## src/rtl/cpu_issue_pkg.sv

```systemverilog
// Shared constants and types for the ID issue stage.
// Contents: default widths, the "operand unused" Tuse marker, the PC
// written into bubbles, and the stall-cause encoding used by the
// optional perf counters (ISSUE_PERF_EN).
package cpu_issue_pkg;

    localparam int unsigned DEF_NUM_SRC   = 2;
    localparam int unsigned DEF_NUM_FWD   = 2;
    localparam int unsigned DEF_DATA_W    = 32;
    localparam int unsigned DEF_ADDR_W    = 5;
    localparam int unsigned DEF_T_W       = 3;
    localparam int unsigned DEF_PAYLOAD_W = 96;

    // A Tuse of all-ones marks a source operand the instruction does not read.
    localparam logic [DEF_T_W-1:0] TUSE_NONE = '1;

    // PC carried by bubbles so EX-stage exception logic sees a benign address.
    localparam logic [31:0] BUBBLE_PC = 32'h0000_3000;

    // Why the issue stage is stalling this cycle.
    typedef enum logic [1:0] {
        CauseNone   = 2'b00,
        CauseHazard = 2'b01,
        CauseMdu    = 2'b10,
        CauseBoth   = 2'b11
    } stall_cause_e;

    function automatic stall_cause_e stall_cause(input logic hazard, input logic mdu);
        return stall_cause_e'({mdu, hazard});
    endfunction

endpackage

```

## src/rtl/issue_fwd_sel.sv

```systemverilog
// Resolves one source operand against all forwarding stages.
// Ports:
//   src_addr/src_data/tuse  - the operand's GPR address, GRF value and Tuse
//   fwd_addr/fwd_tnew/fwd_data - packed per-stage forward info, index 0 nearest
//   data    - operand value to use in ID (forwarded or GRF)
//   hazard  - the nearest producer cannot deliver in time; ID must stall
module issue_fwd_sel
    import cpu_issue_pkg::*;
#(
    parameter int unsigned NUM_FWD = DEF_NUM_FWD,
    parameter int unsigned DATA_W  = DEF_DATA_W,
    parameter int unsigned ADDR_W  = DEF_ADDR_W,
    parameter int unsigned T_W     = DEF_T_W
) (
    input  logic [ADDR_W-1:0]         src_addr,
    input  logic [DATA_W-1:0]         src_data,
    input  logic [T_W-1:0]            tuse,
    input  logic [NUM_FWD*ADDR_W-1:0] fwd_addr,
    input  logic [NUM_FWD*T_W-1:0]    fwd_tnew,
    input  logic [NUM_FWD*DATA_W-1:0] fwd_data,
    output logic [DATA_W-1:0]         data,
    output logic                      hazard
);

    logic matched;

    // Only the nearest matching stage counts: it holds the youngest write.
    // A producer whose result is not ready yet supplies nothing here; the
    // GRF value passes on and a later stage re-forwards the real result.
    always_comb begin
        data    = src_data;
        hazard  = 1'b0;
        matched = 1'b0;
        if ((src_addr != '0) && !(&tuse)) begin
            for (int unsigned j = 0; j < NUM_FWD; j++) begin
                if (!matched && (fwd_addr[j*ADDR_W +: ADDR_W] == src_addr)) begin
                    matched = 1'b1;
                    if (fwd_tnew[j*T_W +: T_W] > tuse) begin
                        hazard = 1'b1;
                    end
                    if (fwd_tnew[j*T_W +: T_W] == '0) begin
                        data = fwd_data[j*DATA_W +: DATA_W];
                    end
                end
            end
        end
    end

endmodule

```

## src/rtl/id_issue_ctrl.sv

```systemverilog
// ID issue stage: Tuse/Tnew hazard detection, priority forwarding for
// NUM_SRC operands over NUM_FWD stages, MDU structural interlock and the
// ID/EX pipeline register.
// Ports:
//   clk, reset        - clock, synchronous active-high reset
//   in_*              - decoded instruction in ID
//   fwd_*             - destination/Tnew/data held at each forward stage
//   mdu_busy, flush   - MDU computing; kill the instruction in ID
//   id_src_data       - forwarded operands for branch/jr compare (comb)
//   stall             - upstream holds PC and IF/ID (comb)
//   ex_*              - registered ID/EX contents
// Optional: define ISSUE_PERF_EN to add perf_stall_cnt, perf_mdu_stall_cnt
// and perf_issue_cnt saturating counters.
module id_issue_ctrl
    import cpu_issue_pkg::*;
#(
    parameter int unsigned NUM_SRC   = DEF_NUM_SRC,
    parameter int unsigned NUM_FWD   = DEF_NUM_FWD,
    parameter int unsigned DATA_W    = DEF_DATA_W,
    parameter int unsigned ADDR_W    = DEF_ADDR_W,
    parameter int unsigned T_W       = DEF_T_W,
    parameter int unsigned PAYLOAD_W = DEF_PAYLOAD_W
) (
    input  logic                      clk,
    input  logic                      reset,
    input  logic [NUM_SRC*ADDR_W-1:0] in_src_addr,
    input  logic [NUM_SRC*DATA_W-1:0] in_src_data,
    input  logic [NUM_SRC*T_W-1:0]    in_tuse,
    input  logic [ADDR_W-1:0]         in_waddr,
    input  logic [T_W-1:0]            in_tnew,
    input  logic                      in_mdu_op,
    input  logic                      in_mdu_start,
    input  logic [31:0]               in_pc,
    input  logic [PAYLOAD_W-1:0]      in_payload,
    input  logic [NUM_FWD*ADDR_W-1:0] fwd_addr,
    input  logic [NUM_FWD*T_W-1:0]    fwd_tnew,
    input  logic [NUM_FWD*DATA_W-1:0] fwd_data,
    input  logic                      mdu_busy,
    input  logic                      flush,
    output logic [NUM_SRC*DATA_W-1:0] id_src_data,
    output logic                      stall,
`ifdef ISSUE_PERF_EN
    output logic [31:0]               perf_stall_cnt,
    output logic [31:0]               perf_mdu_stall_cnt,
    output logic [31:0]               perf_issue_cnt,
`endif
    output logic [NUM_SRC*ADDR_W-1:0] ex_src_addr,
    output logic [NUM_SRC*DATA_W-1:0] ex_src_data,
    output logic [NUM_SRC*T_W-1:0]    ex_tuse,
    output logic [ADDR_W-1:0]         ex_waddr,
    output logic [T_W-1:0]            ex_tnew,
    output logic [31:0]               ex_pc,
    output logic [PAYLOAD_W-1:0]      ex_payload,
    output logic                      ex_mdu_start
);

    logic [NUM_SRC-1:0] hazard;
    logic               mdu_stall;
    logic [T_W-1:0]     tnew_next;

    for (genvar i = 0; i < NUM_SRC; i++) begin : g_src
        issue_fwd_sel #(
            .NUM_FWD (NUM_FWD),
            .DATA_W  (DATA_W),
            .ADDR_W  (ADDR_W),
            .T_W     (T_W)
        ) u_fwd_sel (
            .src_addr (in_src_addr[i*ADDR_W +: ADDR_W]),
            .src_data (in_src_data[i*DATA_W +: DATA_W]),
            .tuse     (in_tuse[i*T_W +: T_W]),
            .fwd_addr (fwd_addr),
            .fwd_tnew (fwd_tnew),
            .fwd_data (fwd_data),
            .data     (id_src_data[i*DATA_W +: DATA_W]),
            .hazard   (hazard[i])
        );
    end

    // The MDU is occupied either by a running op or by a start sitting in EX
    // that has not raised mdu_busy yet.
    assign mdu_stall = in_mdu_op & (mdu_busy | ex_mdu_start);
    assign stall     = (|hazard) | mdu_stall;

    // Tnew is measured at ID; one cycle later it is one less.
    assign tnew_next = (in_tnew == '0) ? '0 : in_tnew - {{(T_W-1){1'b0}}, 1'b1};

    // Reset, flush and stall all insert the same bubble.
    always_ff @(posedge clk) begin
        if (reset || flush || stall) begin
            ex_src_addr  <= '0;
            ex_src_data  <= '0;
            ex_tuse      <= '1;
            ex_waddr     <= '0;
            ex_tnew      <= '0;
            ex_pc        <= BUBBLE_PC;
            ex_payload   <= '0;
            ex_mdu_start <= 1'b0;
        end else begin
            ex_src_addr  <= in_src_addr;
            ex_src_data  <= id_src_data;
            ex_tuse      <= in_tuse;
            ex_waddr     <= in_waddr;
            ex_tnew      <= tnew_next;
            ex_pc        <= in_pc;
            ex_payload   <= in_payload;
            ex_mdu_start <= in_mdu_start;
        end
    end

`ifdef ISSUE_PERF_EN
    stall_cause_e cause;
    logic         issue_real;

    assign cause = stall_cause(|hazard, mdu_stall);
    // Only loads carrying a real instruction count; an all-zero one is a nop.
    assign issue_real = !flush && !stall && ((in_waddr != '0) || (in_payload != '0));

    always_ff @(posedge clk) begin
        if (reset) begin
            perf_stall_cnt     <= '0;
            perf_mdu_stall_cnt <= '0;
            perf_issue_cnt     <= '0;
        end else begin
            if (stall && (perf_stall_cnt != '1)) begin
                perf_stall_cnt <= perf_stall_cnt + 32'd1;
            end
            if ((cause == CauseMdu) && (perf_mdu_stall_cnt != '1)) begin
                perf_mdu_stall_cnt <= perf_mdu_stall_cnt + 32'd1;
            end
            if (issue_real && (perf_issue_cnt != '1)) begin
                perf_issue_cnt <= perf_issue_cnt + 32'd1;
            end
        end
    end
`endif

endmodule
```

## config.mk

```make
export PLATFORM = asap7
export DESIGN_NAME = id_issue_ctrl
export DESIGN_NICKNAME = d
export VERILOG_FILES = /design/src/rtl/cpu_issue_pkg.sv /design/src/rtl/issue_fwd_sel.sv /design/src/rtl/id_issue_ctrl.sv
export SDC_FILE = /design/constraint.sdc
export NUM_CORES = 1
export LEC_CHECK = 0
export BUFFER_PORTS_ARGS = -buffer_cell BUFx2_ASAP7_75t_R
export CORE_AREA = 1.5 1.5 18.7 18.9
export CORNER = WC
export DETAILED_ROUTE_END_ITERATION = 6
export DIE_AREA = 0 0 20.2 20.4
export PLACE_DENSITY = 0.81
export SYNTH_ARGS = -nofsm -noshare
export SYNTH_HDL_FRONTEND = slang
export SYNTH_SLANG_ARGS = --single-unit
```

## constraint.sdc

```tcl
# times in ps, capacitances in fF
create_clock -name clk -period 790 [get_ports clk]
set_input_delay 118.5 -clock clk [delete_from_list [all_inputs] [get_ports clk]]
set_output_delay 118.5 -clock clk [all_outputs]
set_load 2 [all_outputs]
```

## asap7_excerpts/config.mk

```make
# Excerpt of asap7/config.mk
# The design's config.mk overrides what is set with ?=.
export DONT_USE_CELLS          = *x1p*_ASAP7* *xp*_ASAP7*
export DONT_USE_CELLS          += SDF* ICG*
export PLACE_DENSITY ?= 0.60
export MIN_ROUTING_LAYER       ?= M2
export MIN_CLK_ROUTING_LAYER   ?= M4
export MAX_ROUTING_LAYER       ?= M7
```

## asap7_excerpts/tech.lef

```lef
# Excerpt of asap7/lef/asap7_tech_1x_201209.lef
LAYER M2
  TYPE ROUTING ;
  DIRECTION HORIZONTAL ;
  WIDTH 0.018 ;
  PITCH 0.045 0.036 ;
END M2
LAYER M3
  TYPE ROUTING ;
  DIRECTION VERTICAL ;
  PITCH 0.036 ;
  WIDTH 0.018 ;
END M3
LAYER M4
  TYPE ROUTING ;
  DIRECTION HORIZONTAL ;
  PITCH 0.048 ;
  WIDTH 0.024 ;
END M4
LAYER M5
  TYPE ROUTING ;
  DIRECTION VERTICAL ;
  PITCH 0.048 ;
  WIDTH 0.024 ;
END M5
LAYER M6
  TYPE ROUTING ;
  DIRECTION HORIZONTAL ;
  PITCH 0.064 ;
  WIDTH 0.032 ;
END M6
LAYER M7
  TYPE ROUTING ;
  DIRECTION VERTICAL ;
  PITCH 0.064 ;
  WIDTH 0.032 ;
  TYPE ROUTING ;
  DIRECTION VERTICAL ;
END M7
# Excerpt of asap7/lef/asap7sc7p5t_28_R_1x_220121a.lef
SITE asap7sc7p5t
  CLASS CORE ;
  SIZE 0.054 BY 0.270 ;
END asap7sc7p5t
```

## asap7_excerpts/setRC.tcl

```tcl
# Excerpt of asap7/setRC.tcl
# kohm/um and fF/um, for estimates until the routed wires are extracted.
set_layer_rc -layer M2 -resistance 4.62311E-02 -capacitance 1.84542E-01
set_layer_rc -layer M3 -resistance 3.63251E-02 -capacitance 1.53955E-01
set_layer_rc -layer M4 -resistance 2.03083E-02 -capacitance 1.89434E-01
set_layer_rc -layer M5 -resistance 1.93005E-02 -capacitance 1.71593E-01
set_layer_rc -layer M6 -resistance 1.18619E-02 -capacitance 1.76146E-01
set_layer_rc -layer M7 -resistance 1.25311E-02 -capacitance 1.47030E-01
set_wire_rc -signal -resistance 3.23151E-02 -capacitance 1.73323E-01
set_wire_rc -clock -resistance 5.13971E-02 -capacitance 1.44549E-01
```

## asap7_excerpts/cells.lib

```liberty
/* Excerpt of the cell library that the flow read, with its values unchanged. Cells: for some kinds
   of gate, the type with the most instances after synthesis of run 1. It also covers part of the
   worst setup path after synthesis of run 1. Some of that path's arcs have their delay table, in
   full. The other tables are samples, cut to their first index points. All files have the units and
   conditions of the first. Other cells, attributes and tables are omitted. */
/* asap7/lib/NLDM/asap7sc7p5t_INVBUF_RVT_SS_nldm_220122.lib.gz */
library (asap7sc7p5t_INVBUF_RVT_SS_nldm_211120) {
  delay_model : table_lookup;
  capacitive_load_unit (1,ff);
  leakage_power_unit : "1pW";
  time_unit : "1ps";
  voltage_unit : "1V";
  nom_temperature : 100;
  nom_voltage : 0.63;
  operating_conditions (PVT_0P63V_100C) {
    process : 1;
    temperature : 100;
    voltage : 0.63;
  }
  cell (INVx1_ASAP7_75t_R) {
    area : 0.04374;
    leakage_power () {
      value : 707.158;
    }
    pin (Y) {
      direction : output;
      function : "!A";
    }
    pin (A) {
      direction : input;
      capacitance : 0.578766;
    }
  }
}
/* asap7/lib/NLDM/asap7sc7p5t_OA_RVT_SS_nldm_211120.lib.gz */
library (asap7sc7p5t_OA_RVT_SS_nldm_211120) {
  lu_table_template (delay_template_7x7_x1) {
    variable_1 : input_net_transition;
    variable_2 : total_output_net_capacitance;
  }
  cell (OA31x2_ASAP7_75t_R) {
    area : 0.2187;
    pin (Y) {
      direction : output;
      function : "(A1 * B1) + (A2 * B1) + (A3 * B1)";
      timing () {
        related_pin : "A2";
        timing_sense : positive_unate;
        timing_type : combinational;
        cell_fall (delay_template_7x7_x1) {
          index_1 ("5, 10, 20, 40, 80, 160, 320");
          index_2 ("1.44, 2.88, 5.76, 11.52, 23.04, 46.08, 92.16");
          values ( \
            "36.4971, 41.8951, 50.7156, 65.9421, 94.4076, 150.358, 261.91", \
            "37.677, 43.094, 51.9225, 67.1494, 95.6223, 151.575, 263.133", \
            "39.9509, 45.3691, 54.1777, 69.4179, 97.8967, 153.858, 265.416", \
            "44.241, 49.5904, 58.3991, 73.6599, 102.137, 158.083, 269.643", \
            "51.0104, 56.6557, 65.7931, 81.2652, 109.795, 165.732, 277.279", \
            "59.7797, 65.7743, 75.1446, 91.155, 120.14, 176.115, 287.692", \
            "69.9285, 76.5017, 86.6321, 102.922, 132.04, 187.979, 299.931" \
          );
        }
      }
    }
    pin (A1) {
      direction : input;
      capacitance : 0.82115;
    }
    pin (A2) {
      direction : input;
      capacitance : 0.825409;
    }
    pin (A3) {
      direction : input;
      capacitance : 1.00409;
    }
    pin (B1) {
      direction : input;
      capacitance : 0.466158;
    }
  }
}
/* asap7/lib/NLDM/asap7sc7p5t_SEQ_RVT_SS_nldm_220123.lib */
library (asap7sc7p5t_SEQ_RVT_SS_nldm_220123) {
  power_lut_template (passive_power_template_7x1) {
    variable_1 : input_transition_time;
  }
  cell (DFFHQNx1_ASAP7_75t_R) {
    area : 0.2916;
    leakage_power () {
      value : 3148.24;
    }
    pin (QN) {
      direction : output;
      function : "IQN";
    }
    pin (CLK) {
      direction : input;
      capacitance : 0.446638;
      internal_power () {
        when : "(!D * !QN)";
        fall_power (passive_power_template_7x1) {
          index_1 ("5, 10, 20");
          values ( \
            "0.451302, 0.449199, 0.445102" \
          );
        }
      }
    }
    pin (D) {
      direction : input;
      capacitance : 0.524726;
    }
    ff (IQN,IQNN) {
      clocked_on : "CLK";
      next_state : "!D";
    }
  }
}
/* asap7/lib/NLDM/asap7sc7p5t_SIMPLE_RVT_SS_nldm_211120.lib.gz */
library (asap7sc7p5t_SIMPLE_RVT_SS_nldm_211120) {
  lu_table_template (delay_template_7x7_x1) {
    variable_1 : input_net_transition;
    variable_2 : total_output_net_capacitance;
  }
  cell (AND3x1_ASAP7_75t_R) {
    area : 0.08748;
    leakage_power () {
      value : 1507.8;
    }
    pin (Y) {
      direction : output;
      function : "(A * B * C)";
    }
    pin (A) {
      direction : input;
      capacitance : 0.548668;
    }
    pin (B) {
      direction : input;
      capacitance : 0.511133;
    }
    pin (C) {
      direction : input;
      capacitance : 0.510343;
    }
  }
  cell (OR3x1_ASAP7_75t_R) {
    area : 0.08748;
    pin (Y) {
      direction : output;
      function : "(A) + (B) + (C)";
      timing () {
        related_pin : "C";
        timing_sense : positive_unate;
        timing_type : combinational;
        cell_fall (delay_template_7x7_x1) {
          index_1 ("5, 10, 20, 40, 80, 160, 320");
          index_2 ("0.72, 1.44, 2.88, 5.76, 11.52, 23.04, 46.08");
          values ( \
            "43.1336, 48.6578, 57.6897, 73.1781, 101.795, 157.706, 269.092", \
            "44.2832, 49.8127, 58.8612, 74.3498, 102.966, 158.86, 270.26", \
            "46.2898, 51.8108, 60.8392, 76.32, 104.954, 160.882, 272.265", \
            "49.9615, 55.4759, 64.4735, 79.9924, 108.598, 164.506, 275.89", \
            "55.8616, 61.5917, 70.8082, 86.4769, 115.17, 171.063, 282.463", \
            "63.9555, 70.0792, 79.7669, 95.8531, 124.937, 181.136, 292.48", \
            "75.9836, 82.5547, 92.858, 109.67, 139.301, 195.703, 307.468" \
          );
        }
      }
    }
    pin (A) {
      direction : input;
      capacitance : 0.549179;
    }
    pin (B) {
      direction : input;
      capacitance : 0.510903;
    }
    pin (C) {
      direction : input;
      capacitance : 0.511424;
    }
  }
}
```

## The excerpt's cells in the synthesized netlist of run 1

Cells by type:

| cell | number | area (µm²) |
|---|---|---|
| INVx1 | 232 | 10.148 |
| DFFHQNx1 | 217 | 63.277 |
| AND3x1 | 179 | 15.659 |
| OA31x2 | 3 | 0.656 |
| OR3x1 | 2 | 0.175 |
| types not in the excerpt (24) | 481 | 50.316 |
| total | 1114 | 140.230 |

## Cell delays on the worst setup path before layout of run 1

Ideal clock, no wire load.

- Path type: input to output
- Input arrival: 118.5 ps

Arc by arc:

| cell | timing arc | edges | input slew (ps) | fanout | load (fF) | arc delay (ps) | output arrival (ps) |
|---|---|---|---|---|---|---|---|
| XOR2x2 | B -> Y | fall -> fall | 0.0 | 1 | 0.45 | 34.9 | 153.4 |
| AO221x1 | C -> Y | fall -> fall | 13.9 | 2 | 1.02 | 48.9 | 202.3 |
| OR3x1 | C -> Y | fall -> fall | 22.2 | 1 | 1.12 | 49.7 | 252.0 |
| BUFx6f | A -> Y | fall -> fall | 22.9 | 9 | 6.54 | 33.9 | 286.0 |
| OA31x2 | A2 -> Y | fall -> fall | 18.4 | 1 | 0.37 | 35.6 | 321.5 |
| OA211x2 | C -> Y | fall -> fall | 15.2 | 2 | 1.62 | 59.5 | 381.0 |
| BUFx6f | A -> Y | fall -> fall | 25.5 | 10 | 7.51 | 35.8 | 416.8 |
| BUFx6f | A -> Y | fall -> fall | 20.0 | 10 | 4.59 | 30.8 | 447.6 |
| BUFx6f | A -> Y | fall -> fall | 15.1 | 10 | 9.68 | 34.3 | 481.9 |
| INVx1 | A -> Y | fall -> rise | 23.4 | 1 | 2.00 | 24.9 | 506.8 |

- Arrival time: 506.8 ps
- Data required time: 671.5 ps
- Setup slack: 164.7 ps

==> results of run 1 <==
==> state kept, by name, summed over array words and instances, names as in the netlist <==
signal        count
ex_mdu_start      1
ex_tuse           6
ex_tnew           3
ex_waddr          5
ex_payload       96
ex_pc            32
ex_src_data      64
ex_src_addr      10
==> layout make-up <==
cell class | count | area, sq um | area share, %
clock buffers | 48 | 7.596 | 3.871
clock inverters | 2 | 0.1458 | 0.07430
inverters | 232 | 10.15 | 5.171
multi-input cells | 543 | 56.75 | 28.92
flip-flops and latches | 217 | 63.28 | 32.25
well taps | 128 | 3.732 | 1.902
repair buffers | 744 | 54.59 | 27.82
==> metrics by stage <==
step,utilization (%),cells,cell area (sq um)
floorplan,-,1114,140.2
global placement,60.16,1727,178.5
CTS,65.98,1908,195.8
detailed placement,60.16,1727,178.5
global route,66.13,1914,196.2
finish,66.13,1914,196.2
==> path summary, 6_finish.rpt <==
check / start / endpoint / slack, ps / cells past startpoint
worst max-delay path: in_src_addr[3] / id_src_data[0] / 64 / 9
worst min-delay path: in_pc[13] / ex_pc[13] / 10 / 3
worst max register to register: ex_mdu_start / ex_src_data[34] / 301 / 6
worst min register to register: ex_mdu_start / ex_tuse[2] / 186 / 5
==> cell usage after synthesis, types with 2 or more instances <==
master / n
OR3x1: 2
XOR2x2: 8
XNOR2x2: 10
AND3x1: 179
BUFx2: 82
INVx1: 232
NAND3x1: 8
OR2x2: 36
NOR2x1: 6
OR5x1: 3
DFFHQNx1: 217
OA211x2: 37
OA21x2: 3
AND2x2: 67
BUFx6f: 8
BUFx4f: 4
AND5x1: 33
OAI21x1: 4
AO21x1: 33
NAND2x1: 5
AO22x1: 99
BUFx3: 28
OA31x2: 3
AO221x1: 2
==> power by group through the flow <==
stage	Clock, mW	Combinational, mW	Sequential [mW]
global route	0.248	0.125	0.274
global placement	0	0.108	0.282
detailed placement	0	0.109	0.282
CTS	0.238	0.119	0.274
floorplan	0	0.0668	0.282
finish	0.238	0.121	0.274
==> layer usage <==
metal	GRT usage (%)	part of all wire, %	vias up
M1	-	-	4939
M2	27.65	29	6636
M3	27.11	43	1467
M4	10.07	20	358
M5	6.013	8.1	4
M6	0	0.058	0
M7	0	0	-
==> critical path, cell delays in order <==
cell and delay [ps]:
BUFx2 25, BUFx2 37, XOR2x2 42, OR5x1 94
AND3x1 42, BUFx2 76, AO22x1 64, AO22x1 51
BUFx2 41
==> what timing repair did <==
action                                 CTS  global route
setup endpoints to repair                0             0
endpoints found under the hold margin  131             6
hold buffers                           131             6
==> cell families (layout without fill, tap and decap cells) <==
kind of cell / count (synthesis) / in the layout / share of synthesized area, %
xor gates and xnor gates: 18 / 18 / 2.059
DFF: 217 / 217 / 45.12
AOI/OAI and AO/OA: 183 / 183 / 15.83
buffers and inverters: 354 / 1026 / 14.41
and+or+nand+nor: 342 / 342 / 22.57
==> summary.txt, run 1 <==
Clocking
  • CTS max path bufs: 3
  • Clock transition at path regs: 24 ps
  • CTS buffer count: 27
  • CTS tree: built
  • Total clock sinks: 217
  • CTS resizes: 0
  • Clock Latency Late Sink: 144 ps
  • Setup repair bufs after CTS: 0
  • CTS root buf: BUFx4
  • CTS H-tree depth: 1

STA
  • WHS: 9.884 ps
  • RSZ-0062 raised after global routing: no
  • Period utilization: 91.94%
  • Worst Skew: 10.89 ps
  • Hold Fails Final Rpt: 0
  • Final Max Tran Viols: 0
  • Slew HR: 15.12%
  • Setup TNS: 0 ps
  • Final setup viols: 0
  • Tmin final: 726.3 ps
  • Worst Setup Slack, final: 63.69 ps
  • Slew @ Worst Pin: 271.6 ps
  • F_max: 1.377 GHz

Yosys
  • Leading area contributor after synthesis: DFFHQNx1
  • Synth top area cells: DFFHQNx1 (45%), AND3x1 (11%), AO22x1 (9.3%)
  • Synth warn: 1
  • Share of the synthesized area in the top cell type: 45.12%
  • Syn_nets: 1,416
  • Mapped cell area: 140.2 sq um
  • Sequential share of the synthesized area: 45.12%
  • Fraction of registers with async set or reset after synthesis: 0%
  • Post-synthesis cell count: 1,114
  • Ys flop type: DFFHQNx1
  • Count of different cell masters after synthesis: 29
  • Post-Synthesis Mean Instance Area: 0.1259 sq um
  • #FFs+latches synth: 217

Power
  • Sw frac: 24.53%
  • Switching power: 0.1552 mW
  • Pwr Total: 0.6329 mW
  • Cell area power density: 3225 nW/um^2
  • Leakage: 2448 nW
  • Comb power frac: 19.1%
  • Clock power share: 37.6%
  • P_int: 0.4752 mW
  • Reg power frac: 43.3%
  • Max VDD drop: 1.271 mV

Drt
  • Iteration-0 DRC Markers: 278
  • DRT M2 WL: 1534 um
  • DR pass1 iterations: 4
  • Vias: 13.40k
  • Final wirelength: 5215 um
  • DR WL M4: 1038 um
  • Post-DRT Antenna Nets: 0
  • WL M3: 2217 um
  • Post-DR wirelength/cell: 2.725 um
  • Vias per std cell: 7.003
  • Drc violations: 0

Global route
  • Global route overflow: 0
  • Largest net degree at the start of global routing: 91
  • Vias in the first global route: 12.50k
  • Global-route wire length before repair: 7355 um
  • GRT Util Overall: 14.34%

Min path
  • Worst hold path class: in2reg

Floorplanning
  • Initial Utilization: 47.26%
  • Ports: 584
  • Die W: 20.20 um
  • Die span in y: 20.40 um
  • Core box area: 296.7 sq um
  • Die area: 412.1 sq um
  • Row cnt: 64

Run
  • Max Cap Violations: 0

Placement
  • Gpl congestion: 0.6232
  • IO buf count: 583
  • DP Wirelength: 3808 um
  • Pre-CTS WS: 95.02 ps

Finish
  • Synth-to-layout area growth: 39.94%
  • Antenna diodes: 0
  • Most frequent cells in the layout: BUFx2 (746), INVx1 (232), DFFHQNx1 (217)
  • Fin nets: 2,067
  • Commonest non-fill, non-tap cell in the layout: BUFx2
  • Proportion of layout cells with a drive suffix above 1: 53.64%
  • Filler cell count: 1,302

Worst setup path
  • Setup crit end kind: output port
  • Startpoint types: primary input
  • Worst-path fanout max: 32
  • Data required, critical path: 672 ps
  • Crit Path Class: in2out
  • Worst path arrival time: 608 ps

Outcome
  • Status: complete, no violations
(Power assumes the default switching activity.)
==> inputs of run 2 (changes only) <==
--- a/config.mk
+++ b/config.mk
@@ -5,12 +5,15 @@
 export SDC_FILE = /design/constraint.sdc
 export NUM_CORES = 1
 export LEC_CHECK = 0
+export ABC_AREA = 1
 export BUFFER_PORTS_ARGS = -buffer_cell BUFx2_ASAP7_75t_R
-export CORE_AREA = 1.5 1.5 18.7 18.9
+export CELL_PAD_IN_SITES_DETAIL_PLACEMENT = 2
+export CELL_PAD_IN_SITES_GLOBAL_PLACEMENT = 2
+export CORE_MARGIN = 1.5
+export CORE_UTILIZATION = 31
 export CORNER = WC
 export DETAILED_ROUTE_END_ITERATION = 6
-export DIE_AREA = 0 0 20.2 20.4
-export PLACE_DENSITY = 0.81
+export PLACE_DENSITY = 0.85
 export SYNTH_ARGS = -nofsm -noshare
 export SYNTH_HDL_FRONTEND = slang
 export SYNTH_SLANG_ARGS = --single-unit
==> summary.txt, run 2 <==
Yosys
  • Synth top area cells: DFFHQNx1 (38%), INVx1 (10%), AND3x4 (8.6%)
  • Leading cell type by number of instances after synthesis: INVx1
  • Ys flop type: DFFHQNx1
  • Leading area contributor after synthesis: DFFHQNx1
  • Sequential share of the synthesized area: 37.94%
  • Adder-Cell Fraction of Synth Area: 0.07868%
  • Area fraction in compound gates after synthesis: 17.44%
  • XOR/XNOR Fraction of Synth Area: 1.949%
  • Mapped cell area: 166.8 sq um
  • Fraction of registers with async set or reset after synthesis: 0%
  • Syn_nets: 1,665
  • #FFs+latches synth: 217
  • Share of the synthesized area in the top cell type: 37.94%
  • Largest family of logic cells by synthesized area: simple AND/OR/NAND/NOR gates
  • Synth warn: 1
  • Synth cell count leaders: INVx1 (382), DFFHQNx1 (217), NAND2x1 (106)
  • Count of different cell masters after synthesis: 36
  • Post-Synthesis Mean Instance Area: 0.1224 sq um
  • Simple-Gate Fraction of Synth Area: 27.34%
  • Post-synthesis cell count: 1,363

Worst setup path
  • CP peak stage delay: 55 ps
  • Reg2Reg Setup Slack: 378 ps
  • Crit. Startpoint: fwd_tnew[2]
  • Top delay family on crit path: buffers and inverters
  • Cell count along the critical path: 11
  • Crit Path Class: in2out
  • Reg2reg path depth: 6
  • CP bufs+invs: 5
  • Worst setup endpoint: id_src_data[27]
  • CP max-delay cell: BUFx6f
  • Setup crit end kind: output port
  • R2r endpoint: ex_payload[35]
  • CP cell instances: BUFx2, INVx1, AND3x1, BUFx6f, NAND2x1, OA21x2, OA21x2, AOI21x1, AOI22x1, INVx1, BUFx2
  • Worst path arrival time: 602 ps
  • R2r startpoint: ex_mdu_start
  • Worst-path fanout max: 64
  • Startpoint types: primary input
  • Data required, critical path: 672 ps

Clocking
  • CTS tree: built
  • CTS max path bufs: 3
  • CTS resizes: 0
  • Clock Latency Late Sink: 121 ps
  • CTS root buf: BUFx8
  • Clock transition at path regs: 22 ps
  • CTS buffer count: 15
  • Setup repair bufs after CTS: 0
  • Hold buffers post-CTS: 0
  • Total clock sinks: 217
  • CTS H-tree depth: 1

Power
  • Leakage: 2738 nW
  • Max VDD drop: 1.407 mV
  • Cell area power density: 2998 nW/um^2

Finish
  • Final core utilization: 40.34%
  • Fin nets: 2,207
  • Commonest non-fill, non-tap cell in the layout: BUFx2
  • Synth-to-layout area growth: 28.59%
  • Proportion of layout cells with a drive suffix above 1: 44.46%
  • Max reg flops: 96
  • Antenna diodes: 0
  • Reg with most FFs: ex_payload
  • Final Cell Area: 214.5 sq um
  • Top flop regs: ex_payload (96), ex_src_data (64), ex_pc (32)
  • Most frequent cells in the layout: BUFx2 (591), INVx1 (381), DFFHQNx1 (217)

Drt
  • Vias: 13.67k
  • Drc violations: 0
  • Post-DRT Antenna Nets: 0
  • Post-DR wirelength/cell: 3.063 um
  • Final wirelength: 6377 um
  • DR pass1 iterations: 4
  • Iteration-0 DRC Markers: 105
  • Vias per std cell: 6.567

STA
  • F_max: 1.387 GHz
  • Slew HR: 12.83%
  • Slew @ Worst Pin: 278.9 ps
  • Period utilization: 91.25%
  • Final setup viols: 0
  • Final Max Tran Viols: 0
  • Worst Skew: 9.040 ps
  • Hold Fails Final Rpt: 0
  • RSZ-0062 raised after global routing: no
  • Setup TNS: 0 ps
  • Tmin final: 720.9 ps

Floorplanning
  • Die area: 686.1 sq um
  • Core box area: 531.7 sq um
  • Initial Utilization: 31.37%
  • Ports: 584
  • Row cnt: 85
  • Die span in y: 26.19 um
  • Die W: 26.19 um

Placement
  • DP Wirelength: 5299 um
  • Dpl cell area: 208.3 sq um
  • Gpl congestion: 0.5941
  • IO buf count: 583

Run
  • Max Cap Violations: 0

Global route
  • GRT Util Overall: 10.77%
  • Global route overflow: 0
  • Vias in the first global route: 13.97k
  • Global-route wire length before repair: 8816 um
  • Largest net degree at the start of global routing: 75

Min path
  • Worst hold path class: in2reg

Outcome
  • Status: complete, no violations
[run 2: cell count changes after synthesis, sizes merged, moves of 39 or more]
cell	before	now
AOI22	1	68
AOI21	0	71
INV	232	385
NAND2	5	106
BUF	122	83
OA21	3	65
NOR2	6	93
AO22	99	2
[run 2: final cells by class]
class                   count  area, sq um
fillers                  3410        317.2
multi-input cells         678        78.06
flip-flops and latches    217        63.28
repair buffers            608        44.99
inverters                 385        17.00
clock buffers              21        5.847
well taps                 170        4.957
clock inverters             3       0.3353
[run 2: worst register-to-register path: cells and delay by family, from the launching register on]
kind	cells	stage delay, ps
AOI/OAI and AO/OA	2	74
buffers and inverters	2	107
DFF	1	74
and+or+nand+nor	2	133
[run 2: metal layers]
metal  global-route usage, %  up-vias  wire length, um
M7                         0        -                0
M5                     6.541       18              698
M1                         -     5195                -
M6                    0.4747        2               29
M4                     7.317      401              906
M2                     18.39     7175             2001
M3                     20.78      882             2741
[run 2: worst min path at each step]
stage / startpoint / endpoint / cells after the start
2_1_floorplan: in_tnew[0] / ex_tnew[0] / 1
3_5_place_dp: in_payload[17] / ex_payload[17] / 2
4_1_cts: in_payload[16] / ex_payload[16] / 2
5_1_grt: in_payload[17] / ex_payload[17] / 2
6_report: in_payload[17] / ex_payload[17] / 2
3_3_place_gp: in_payload[7] / ex_payload[7] / 2
[run 2: per-stage QoR]
| step | total power, mW | hold WS, ps | setup WS (ps) | cells |
|---|---|---|---|---|
| finish | 0.6429 | 19.61 | 69.09 | 2082 |
| global route | 0.6628 | 11.86 | 47.48 | 2082 |
| CTS | 0.6483 | 14.97 | 93.81 | 2082 |
| detailed placement | 0.4324 | 149.2 | 96.40 | 2058 |
| global placement | 0.4296 | 148.8 | 101.7 | 2058 |
| floorplan | 0.3775 | 116.7 | 223.9 | 1363 |
[run 2: power by group]
group	internal, mW	switching [mW]	total (mW)
Sequential	0.271	0.00317	0.275
Combinational	0.0678	0.0791	0.149
Clock	0.124	0.0948	0.219
[run 2: logic make-up after synthesis]
family | count (synthesis)
compound gates | 240
fa+ha+maj | 1
buf+inv | 468
flops | 217
simple gates | 417
xor+xnor | 20
==> inputs of run 3 (changes only) <==
--- a/config.mk
+++ b/config.mk
@@ -5,12 +5,11 @@
 export SDC_FILE = /design/constraint.sdc
 export NUM_CORES = 1
 export LEC_CHECK = 0
-export ABC_AREA = 1
 export BUFFER_PORTS_ARGS = -buffer_cell BUFx2_ASAP7_75t_R
 export CELL_PAD_IN_SITES_DETAIL_PLACEMENT = 2
 export CELL_PAD_IN_SITES_GLOBAL_PLACEMENT = 2
 export CORE_MARGIN = 1.5
-export CORE_UTILIZATION = 31
+export CORE_UTILIZATION = 29
 export CORNER = WC
 export DETAILED_ROUTE_END_ITERATION = 6
 export PLACE_DENSITY = 0.85
==> summary.txt, run 3 (synthesis gave the netlist of run 1 again) <==
Floorplanning
  • Initial Utilization: 29.61%
  • Die span in y: 24.99 um
  • Die area: 624.5 sq um
  • Die W: 24.99 um
  • Ports: 584
  • Row cnt: 80
  • Core box area: 473.6 sq um

Placement
  • IO buf count: 583
  • DP Wirelength: 4638 um
  • Gpl congestion: 0.5760

Clocking
  • Clock Latency Late Sink: 117 ps
  • CTS resizes: 0
  • CTS buffer count: 14
  • CTS tree: built
  • Clock transition at path regs: 30 ps
  • Hold buffers post-CTS: 0
  • Setup repair bufs after CTS: 0
  • Total clock sinks: 217
  • CTS max path bufs: 3
  • CTS root buf: BUFx8
  • CTS H-tree depth: 1

STA
  • Setup TNS: 0 ps
  • Hold Fails Final Rpt: 0
  • Final Max Tran Viols: 0
  • Slew HR: 23.28%
  • Tmin final: 747.0 ps
  • F_max: 1.339 GHz
  • RSZ-0062 raised after global routing: no
  • Final setup viols: 0
  • Period utilization: 94.56%
  • Slew @ Worst Pin: 245.5 ps
  • Worst Skew: 10.06 ps

Power
  • Leakage: 2310 nW
  • Sw frac: 25.24%
  • P_int: 0.4500 mW
  • Reg power frac: 45.3%
  • Max VDD drop: 2.663 mV
  • Pwr Total: 0.6051 mW
  • Cell area power density: 3260 nW/um^2
  • Clock power share: 36.3%
  • Comb power frac: 18.4%
  • Switching power: 0.1527 mW

Drt
  • Final wirelength: 5848 um
  • DR pass1 iterations: 4
  • Vias per std cell: 6.938
  • Iteration-0 DRC Markers: 234
  • DRT M2 WL: 1921 um
  • Vias: 12.36k
  • WL M3: 2462 um
  • Post-DRT Antenna Nets: 0
  • Drc violations: 0
  • Post-DR wirelength/cell: 3.284 um
  • DR WL M4: 1014 um

Global route
  • GRT Util Overall: 10.75%
  • Global route overflow: 0
  • Vias in the first global route: 12.42k
  • Largest net degree at the start of global routing: 92
  • Global-route wire length before repair: 8122 um

Finish
  • Filler cell count: 2,923
  • Fin nets: 1,916
  • Most frequent cells in the layout: BUFx2 (595), INVx1 (232), DFFHQNx1 (217)
  • Final core utilization: 39.19%
  • Proportion of layout cells with a drive suffix above 1: 48.92%
  • Antenna diodes: 0
  • Commonest non-fill, non-tap cell in the layout: BUFx2
  • Reg with most FFs: ex_payload
  • Synth-to-layout area growth: 32.36%
  • Max reg flops: 96
  • Top flop regs: ex_payload (96), ex_src_data (64), ex_pc (32)

Worst setup path
  • Worst-path fanout max: 32
  • CP bufs+invs: 3
  • CP peak stage delay: 98 ps
  • Most frequent CP cell: BUFx2
  • CP max-delay cell: BUFx2
  • Crit Path Class: in2out
  • Top delay family on crit path: simple AND/OR/NAND/NOR gates
  • Setup crit end kind: output port
  • Data required, critical path: 672 ps
  • CP cell instances: BUFx2, XOR2x2, AO221x1, OR3x1, BUFx2, AND5x1, AO21x1, OR2x2, BUFx2
  • Startpoint types: primary input
  • Worst path arrival time: 629 ps

Outcome
  • Status: complete, no violations

Min path
  • Worst hold path class: in2reg

Run
  • Max Cap Violations: 0
==> run 3: changes by cell type in the layout (fill, tap and decap cells not counted), moves of 70 or more <==
cell / delta
AND3x1: +103
AND3x4: -70
NOR2x1: -85
AO22x1: +97
INVx1: -149
NAND2x1: -101
AOI21x1: -71
==> run 3: metrics by stage <==
step	worst slack, ps	cell area (sq um)	std cells	hold slack, ps
2_1_floorplan	164.7	140.2	1114	121.4
3_3_place_gp	59.53	179.5	1758	147.7
3_5_place_dp	48.19	179.5	1758	148.0
4_1_cts	45.06	185.6	1781	15.62
5_1_grt	30.29	185.6	1781	13.51
6_report	42.99	185.6	1781	19.94
==> run 3: final cells by class <==
| type | instances | area (sq um) | share of cell area (%) |
|---|---|---|---|
| flip-flops and latches | 217 | 63.28 | 34.09 |
| multi-input cells | 543 | 56.75 | 30.57 |
| repair buffers | 606 | 44.63 | 24.05 |
| inverters | 232 | 10.15 | 5.467 |
| clock buffers | 20 | 5.832 | 3.142 |
| well taps | 160 | 4.666 | 2.514 |
| clock inverters | 3 | 0.3062 | 0.1650 |
==> run 3: path summary, 6_finish.rpt <==
kind	startpoint	to	slack [ps]	cells after the start
worst max register to register	ex_mdu_start	ex_payload[59]	344	7
worst min register to register	ex_mdu_start	ex_tuse[2]	245	6
worst min-delay path	in_payload[87]	ex_payload[87]	20	2
worst max-delay path	in_src_addr[7]	id_src_data[34]	43	9
==> run 3: power groups by stage <==
stage	clock (mW)	sequential [mW]	combinational, mW
final	0.220	0.274	0.111
after detailed placement	0	0.282	0.112
after floorplan	0	0.282	0.0668
after CTS	0.222	0.274	0.113
after global routing	0.230	0.274	0.117
after global placement	0	0.282	0.111
==> run 3: routing by layer <==
metal  up-vias  part of all wire, %  GRT usage, %
M1        4623                    -             -
M2        6435                   33         20.25
M3        1001                   42         20.35
M4         297                   17         8.150
M5           0                  7.7         4.469
M6           0                    0             0
M7           -                    0             0
